### config.mk
export PLATFORM = ihp-sg13g2
export DESIGN_NAME = seq_accum_adder
export DESIGN_NICKNAME = d
export VERILOG_FILES = /design/src/rtl/adder_pkg.sv /design/src/rtl/acc_stage.sv /design/src/rtl/seq_accum_adder.sv
export SDC_FILE = /design/constraint.sdc
export NUM_CORES = 1
export LEC_CHECK = 0
export BUFFER_PORTS_ARGS = -buffer_cell sg13g2_buf_4
export CAP_MARGIN = 0
export CORE_MARGIN = 20
export CORE_UTILIZATION = 25
export CTS_CLUSTER_DIAMETER = 50
export DETAILED_ROUTE_END_ITERATION = 7
export PLACE_DENSITY_LB_ADDON = 0.1
export RECOVER_POWER = 100
export SETUP_SLACK_MARGIN = 0.3
export SLEW_MARGIN = 20
export SYNTH_ARGS = -nofsm -noshare
export SYNTH_HDL_FRONTEND = slang
export SYNTH_SLANG_ARGS = --single-unit
### constraint.sdc
create_clock -name clk -period 1.5 [get_ports clk]
set_clock_uncertainty 0.2 [all_clocks]
set_input_delay 0.15 -clock clk [delete_from_list [all_inputs] [get_ports clk]]
set_output_delay 0.15 -clock clk [all_outputs]
set_load 0.05 [all_outputs]
### src/rtl/adder_pkg.sv
// Shared types and helpers for the sequential accumulating adder.
// Build option: define ADDER_SIGNED_EN for two's-complement operands and sums.
package adder_pkg;

    typedef enum logic {
        IDLE = 1'b0,
        ACC  = 1'b1
    } state_t;

`ifdef ADDER_SIGNED_EN
    localparam logic SIGNED_EN = 1'b1;
`else
    localparam logic SIGNED_EN = 1'b0;
`endif

    function automatic int clog2(input int value);
        int result;
        int remain;
        result = 0;
        remain = value - 1;
        for (int i = 0; i < 32; i++) begin
            if (remain > 0) begin
                result = result + 1;
                remain = remain >>> 1;
            end
        end
        return result;
    endfunction

    // Fill bit for widening an operand: its MSB when signed, zero otherwise.
    function automatic logic ext_fill(input logic msb);
        return msb & SIGNED_EN;
    endfunction

endpackage

### src/rtl/acc_stage.sv
// Registered accumulator with clear/load/add controls; clear has priority over load over add.
module acc_stage
    import adder_pkg::*;
#(
    parameter int SUM_W = 10
) (
    input  logic             clk,
    input  logic             rst_n,
    input  logic             clear,
    input  logic             load,
    input  logic             add,
    input  logic [SUM_W-1:0] operand,
    output logic [SUM_W-1:0] acc
);

    always_ff @(posedge clk or negedge rst_n) begin
        if (!rst_n) begin
            acc <= '0;
        end else if (clear) begin
            acc <= '0;
        end else if (load) begin
            acc <= operand;
        end else if (add) begin
            acc <= acc + operand;
        end
    end

endmodule

### src/rtl/seq_accum_adder.sv
// Sums each group of COUNT operands from a valid/ready stream into a widened, registered result.
// Build option: define ADDER_SIGNED_EN for two's-complement operands and sums.
module seq_accum_adder
    import adder_pkg::*;
#(
    parameter  int WIDTH = 8,
    parameter  int COUNT = 4,
    localparam int SUM_W = WIDTH + clog2(COUNT)
) (
    input  logic             clk,
    input  logic             rst_n,
    input  logic             clear,
    input  logic             in_valid,
    output logic             in_ready,
    input  logic [WIDTH-1:0] in_data,
    output logic             out_valid,
    input  logic             out_ready,
    output logic [SUM_W-1:0] out_sum,
    output logic             busy
);

    localparam int CNT_W = clog2(COUNT);
    localparam logic [CNT_W-1:0] LAST_CNT = CNT_W'(COUNT - 1);

    state_t           state;
    state_t           next_state;
    logic [CNT_W-1:0] cnt;
    logic [SUM_W-1:0] ext_data;
    logic [SUM_W-1:0] acc;
    logic             accept;
    logic             last_beat;
    logic             acc_load;
    logic             acc_add;
    logic             acc_clear;
    logic             group_done;

    assign ext_data  = {{(SUM_W - WIDTH){ext_fill(in_data[WIDTH-1])}}, in_data};
    assign in_ready  = !out_valid || out_ready;
    assign accept    = in_valid && in_ready && !clear;
    assign last_beat = (cnt == LAST_CNT);
    assign busy      = (cnt != '0);

    always_ff @(posedge clk or negedge rst_n) begin
        if (!rst_n) begin
            state <= IDLE;
        end else begin
            state <= next_state;
        end
    end

    always_comb begin
        next_state = state;
        if (clear) begin
            next_state = IDLE;
        end else begin
            case (state)
                IDLE:    if (accept) next_state = ACC;
                ACC:     if (accept && last_beat) next_state = IDLE;
                default: next_state = IDLE;
            endcase
        end
    end

    always_comb begin
        acc_load   = 1'b0;
        acc_add    = 1'b0;
        group_done = 1'b0;
        case (state)
            IDLE:    acc_load = accept;
            ACC: begin
                acc_add    = accept && !last_beat;
                group_done = accept && last_beat;
            end
            default: ;
        endcase
        acc_clear = clear || group_done;
    end

    always_ff @(posedge clk or negedge rst_n) begin
        if (!rst_n) begin
            cnt <= '0;
        end else if (clear) begin
            cnt <= '0;
        end else if (accept) begin
            if (state == IDLE) begin
                cnt <= CNT_W'(1);
            end else if (last_beat) begin
                cnt <= '0;
            end else begin
                cnt <= cnt + CNT_W'(1);
            end
        end
    end

    acc_stage #(
        .SUM_W (SUM_W)
    ) u_acc_stage (
        .clk     (clk),
        .rst_n   (rst_n),
        .clear   (acc_clear),
        .load    (acc_load),
        .add     (acc_add),
        .operand (ext_data),
        .acc     (acc)
    );

    // A completing group overwrites the held result even while it is being consumed.
    always_ff @(posedge clk or negedge rst_n) begin
        if (!rst_n) begin
            out_valid <= 1'b0;
            out_sum   <= '0;
        end else if (clear) begin
            out_valid <= 1'b0;
        end else if (group_done) begin
            out_valid <= 1'b1;
            out_sum   <= acc + ext_data;
        end else if (out_valid && out_ready) begin
            out_valid <= 1'b0;
        end
    end

endmodule

==> metrics, run 1 <==
max-fanout violation count=0; top cell type's share of synthesized area=0.428; Max clock buf depth=2; initial antenna violation count=0; Sink Count=24; Post-Place Cell Area=0.00330 mm2; synthesized area=0.00275 mm2; Syn-to-layout area delta=34.9%; Metal2 Track Usage GR=0.0988; clock slew at reported path FFs=0.05 ns; antenna-violating nets left=0; Seq/Total Area, Yosys=0.428; top_reg_cell synth=dfrbpq_1; Die Area=0.0210 mm2; Fmax achieved=621 MHz; final hold vios=0; worst skew pair latency=0.20 ns; fin. max-slew vios=0; crit path DAT=1.47 ns; Post-Syn Instances=183; period utilization=1.07; Final WS setup=-0.110 ns; Cell Pwr Density=441 mW/mm2; failing checks=negative setup slack; worst rel slew slack=0.900; post-synth top area cell=dfrbpq_1; die span in x=145 um; Std-Cell Rows=27; startpoint types=flip-flop; VDD IR max=2.65 mV; ratio of cells with drive above 1 in the final layout=0.196; vias per std cell=5.55; vias=1527; # Taps=0; Tmin final=1.61 ns; TritonCTS clock tree=done; CTS buffer count=5; crit path buf inv count=10; R2R Setup Slk=-0.11 ns; drt pass-1 iters=4; core area=0.0107 mm2; Metal4 global-route usage=0; total gr overflow=0; H-tree depth=2; run status=finished, violations left; P_leak=447 nW; busiest metal layer after global routing=Metal2; port bufs=25; Syn Nets=196; initial core utilization=0.257; first-pass GRT wire length=9.97 mm; hold wc startpoint=in_data[7]; root buf cell=buf_4; CP Data Required Time=1.36 ns; CP cell instances=nand3_1 -> buf_1 -> buf_1 -> buf_1 -> buf_1 -> buf_2 -> buf_2 -> buf_2 -> buf_1 -> buf_1 -> buf_2 -> nand3_1 -> xor2_1 -> o21ai_1; final instance area=0.00371 mm2; CP delay by family, top=buffers and inverters; final-report setup violation count=15; Metal3 GRT Util=0.0710; cell with the most instances after synthesis=nand2_1; CP startpoint=u_acc_stage.acc[0]$_DFFE_PN0P_; crit-path max FO=3; Yosys reg bits=24; RSZ-0062 raised after global routing=yes; initial DRC count=66; final net count=288; number of global-route vias before repair=1629; Commonest cells post-synth=nand2_1 (29), dfrbpq_1 (24), o21ai_1 (23), nor2_1 (13), xnor2_1 (13); routed len/inst=22.6 um; largest net degree at the start of global routing=9; Worst setup EP type=flip-flop; GRT Util Overall=0.0417; drt drc=0; worst-margin pin slew=0.252 ns; ant diodes=0; Yosys cell types=27; # IOs=26; slowest CP cell=dfrbpq_2; critical path's largest stage delay=0.20 ns; RePlAce Congestion=0.507; critical path class=reg2reg; max cap viols=0; Hold Crit Class=in2reg; r2r startpoint=u_acc_stage.acc[0]$_DFFE_PN0P_; Die Y-Extent=145 um; largest cells by area after synthesis=dfrbpq_1 (43%), nand2_1 (7.7%), o21ai_1 (7.6%), xnor2_1 (6.9%), xor2_1 (4.2%); hpwl dp=4.61 mm; Top cell by count, worst path=buf_1; Synth Warn #=1; syn avg cell area=15.0 um2; Setup TNS=-0.699 ns; Routed Wire Length=6.21 mm
==> registers in the layout (all words and copies together) (netlist names) <==
register and count:
out_valid 1, state 1, u_acc_stage.acc 10, out_sum 10
cnt 2
==> routing by layer <==
layer	routed length (um)	part of all wire
Metal5	0	0
Metal4	67	0.011
Metal3	2890	0.47
Metal2	3250	0.52
==> tightest hold or removal path, delay by kind of cell <==
family	cells	cell delay [ns]
AOI/OAI and AO/OA	1	0.05
xor gates and xnor gates	2	0.15
buffers and inverters	1	0.07
==> per-stage QoR <==
stage	util	setup slack, ns	cells	total power, mW	hold slack [ns]
finish	0.347	-0.110	275	1.64	0.0419
global route	0.347	-0.175	275	1.71	0.0574
CTS	0.343	-0.0438	263	1.64	0.0304
detailed placement	0.309	-0.0870	231	1.33	0.0784
global placement	0.309	-0.0553	231	1.32	0.0762
floorplan	-	0.00696	183	1.21	0.0327
==> power breakdown <==
part	switching, mW	internal [mW]
clock	0.153	0.138
combinational	0.191	0.171
sequential	0.0435	0.938
==> what timing repair did <==
action / 4_1_cts / 5_1_grt
setup buffers: 19 / 12
gates resized for setup: 13 / 19
endpoints found under the hold margin: 13 / 0
setup endpoints to repair: 21 / 24
pin swaps: 21 / 14
hold buffers: 6 / 0
==> cells by family after synthesis <==
kind of cell / synth area share
DFF: 0.428
xor gates and xnor gates: 0.111
AOI/OAI and AO/OA: 0.162
buffers and inverters: 0.0574
and+or+nand+nor: 0.221
muxes: 0.0205
==> worst paths after layout <==
kind	depth (start not counted)	end
setup / recovery	14	u_acc_stage.acc[1]$_DFFE_PN0P_
hold / removal	4	out_sum[7]$_DFFE_PN0P_
setup reg to reg	14	u_acc_stage.acc[1]$_DFFE_PN0P_
hold reg to reg	2	out_sum[2]$_DFFE_PN0P_
max in group asynchronous	3	out_sum[3]$_DFFE_PN0P_
min in group asynchronous	2	u_acc_stage.acc[9]$_DFFE_PN0P_
==> layout by cell type (no fill, tap or decap), types with 7 or more instances in the layout <==
cell,Yosys,final
buf_2,0,8
dfrbpq_1,24,19
nand2_2,0,7
xnor2_1,13,13
nand2_1,29,22
nand4_1,8,8
buf_4,4,19
xor2_1,8,8
a21oi_1,12,8
o21ai_1,23,23
nor2_1,13,10
inv_1,10,10
buf_1,2,64
==> final cells by class <==
type	count	area (um2)
clock buffers	7	87.1
fillers	742	6970
inverters	11	61.7
multi-input cells	141	1480
flip-flops and latches	24	1180
repair buffers	92	893
Note: power is estimated with default switching activity, not from simulation.
==> inputs of run 2 (changes only) <==
- CTS_BUF_LIST: not set -> sg13g2_buf_4 sg13g2_buf_8
==> metrics, run 2 (same netlist as run 1, synthesis figures left out) <==
TritonCTS clock tree=done (unchanged); Pint=1.24 mW (was 1.25 mW); Seq pwr share=0.603 (was 0.600); startpoint types=flip-flop (unchanged); Std-Cell Rows=27 (unchanged); Hold Crit Class=in2reg (unchanged); Psw=0.390 mW (was 0.388 mW); CP Data Required Time=1.36 ns (about the same); Sink Count=24 (unchanged); # Taps=0 (unchanged); Metal3 GRT Util=0.0710 (unchanged); vias per std cell=5.52 (was 5.55); busiest metal layer after global routing=Metal2 (unchanged); run status=finished, violations left (unchanged); total gr overflow=0 (unchanged); Cell Pwr Density=439 mW/mm2 (was 441 mW/mm2); final net count=288 (unchanged); crit path DAT=1.46 ns (was 1.47 ns); depth of the worst register-to-register path=14 (unchanged); max cap viols=0 (unchanged); die span in x=145 um (unchanged); ant diodes=0 (unchanged); r2r startpoint=u_acc_stage.acc[0]$_DFFE_PN0P_ (unchanged); H-tree depth=2 (unchanged); commonest cells after routing, fill and taps aside=buf_1 (62), o21ai_1 (23), nand2_1 (22) (was buf_1 (64), o21ai_1 (23), nand2_1 (22)); RSZ-0062 raised after global routing=yes (unchanged); worst skew pair latency=0.20 ns (about the same); largest net degree at the start of global routing=9 (unchanged); Setup TNS=-0.676 ns (was -0.699 ns); antenna-violating nets left=0 (unchanged); most common cell after layout, fill and taps aside=buf_1 (unchanged); worst-margin pin slew=0.253 ns (was 0.252 ns); first-pass GRT wire length=9.97 mm (unchanged); port bufs=25 (unchanged); Metal2 Track Usage GR=0.0988 (unchanged); period utilization=1.07 (about the same); P_leak=447 nW (about the same); fin. max-slew vios=0 (unchanged); initial core utilization=0.257 (unchanged); RePlAce Congestion=0.507 (unchanged); Worst setup EP type=flip-flop (unchanged); drt pass-1 iters=4 (unchanged); Final WS setup=-0.100 ns (was -0.110 ns); hold endpoint=out_sum[7]$_DFFE_PN0P_ (unchanged); Tmin final=1.60 ns (was 1.61 ns); VDD IR max=2.65 mV (about the same); CTS buffer count=5 (unchanged); drt drc=0 (unchanged); Max clock buf depth=2 (unchanged); routed len/inst=22.5 um (was 22.6 um); Routed Wire Length=6.19 mm (was 6.21 mm); RR Endpoint=u_acc_stage.acc[1]$_DFFE_PN0P_ (unchanged); vias=1517 (was 1527); initial DRC count=54 (was 66); WHS Path Cells=4 (unchanged); combinational share of power=0.223 (was 0.222); GRT Util Overall=0.0417 (unchanged); Die Area=0.0210 mm2 (unchanged); sw frac=0.240 (was 0.237); root buf cell=buf_4 (unchanged); crit-path max FO=3 (unchanged); hpwl dp=4.61 mm (unchanged); final-report setup violation count=15 (unchanged); hold wc startpoint=in_data[7] (unchanged); core area=0.0107 mm2 (unchanged); ratio of cells with drive above 1 in the final layout=0.196 (unchanged); number of global-route vias before repair=1629 (unchanged); R2R Setup Slk=-0.10 ns (was -0.11 ns); registers with the most flip-flops=out_sum (10), u_acc_stage.acc (10), cnt (2) (unchanged); initial antenna violation count=0 (unchanged); Die Y-Extent=145 um (unchanged); failing checks=negative setup slack (unchanged); worst rel slew slack=0.899 (was 0.900); Fin Hold WS=0.0413 ns (was 0.0419 ns); final hold vios=0 (unchanged); Fmax achieved=625 MHz (was 621 MHz); clock group share of total power=0.174 (was 0.178); max-fanout violation count=0 (unchanged); # IOs=26 (unchanged); clock slew at reported path FFs=0.05 ns (about the same); Syn-to-layout area delta=34.7% (was 34.9%); critical path class=reg2reg (unchanged); Metal4 global-route usage=0 (unchanged)
run 2: power by group through the flow:
stage,clock network (mW),logic [mW],registers (mW)
floorplan,0,0.218,0.996
global placement,0,0.332,0.992
detailed placement,0,0.334,0.993
CTS,0.292,0.358,0.982
global route,0.315,0.399,0.985
finish,0.283,0.362,0.981
run 2: worst max-delay path, stage by stage (launching register included):
cell and delay, ns:
dfrbpq_2 0.20, nand3_1 0.06, buf_1 0.08, buf_1 0.06, buf_1 0.06, buf_1 0.07
buf_2 0.08, buf_2 0.07, buf_2 0.07, buf_1 0.07, buf_1 0.06, buf_2 0.08
nand3_1 0.09, xor2_1 0.12, o21ai_1 0.10
run 2: final cells by class:
cell class / instances / area (um2)
clock inverter: 2 / 10.9
inverter: 11 / 61.7
sequential: 24 / 1180
multi-input combinational: 141 / 1480
fill: 742 / 6980
timing repair buffer: 92 / 893
clock buffer: 5 / 72.6
run 2: layer usage:
| layer | share of wire | up-vias | wire, um |
|---|---|---|---|
| Metal1 | - | 836 | - |
| Metal2 | 0.53 | 670 | 3250 |
| Metal3 | 0.47 | 11 | 2890 |
| Metal4 | 0.0079 | 0 | 49 |
| Metal5 | 0 | - | 0 |
run 2: worst max-delay path by stage:
| stage | start | to | slack, ns | cells past startpoint |
|---|---|---|---|---|
| after floorplan | out_valid$_DFFE_PN0P_ | u_acc_stage.acc[7]$_DFFE_PN0P_ | 0.007 | 7 |
| after global placement | in_data[0] | u_acc_stage.acc[7]$_DFFE_PN0P_ | -0.06 | 9 |
| after detailed placement | in_data[0] | u_acc_stage.acc[5]$_DFFE_PN0P_ | -0.09 | 9 |
| after CTS | u_acc_stage.acc[0]$_DFFE_PN0P_ | u_acc_stage.acc[5]$_DFFE_PN0P_ | -0.04 | 8 |
| after global routing | u_acc_stage.acc[0]$_DFFE_PN0P_ | u_acc_stage.acc[1]$_DFFE_PN0P_ | -0.18 | 14 |
| final | u_acc_stage.acc[0]$_DFFE_PN0P_ | u_acc_stage.acc[1]$_DFFE_PN0P_ | -0.10 | 14 |
run 2: stage by stage:
step | util | cells | instance area (um2) | total power [mW] | setup WS, ns
finish | 0.347 | 275 | 3700 | 1.63 | -0.100
global placement | 0.309 | 231 | 3300 | 1.32 | -0.0553
CTS | 0.343 | 263 | 3660 | 1.63 | -0.0432
floorplan | - | 183 | 2800 | 1.21 | 0.00696
global route | 0.347 | 275 | 3700 | 1.70 | -0.175
detailed placement | 0.309 | 231 | 3300 | 1.33 | -0.0870
run 2: timing repair:
item	4_1_cts	5_1_grt
pin swaps	21	14
gates resized for setup	13	19
hold buffers	6	0
hold endpoints to repair	13	0
setup buffers	19	12
setup endpoints to repair	21	24
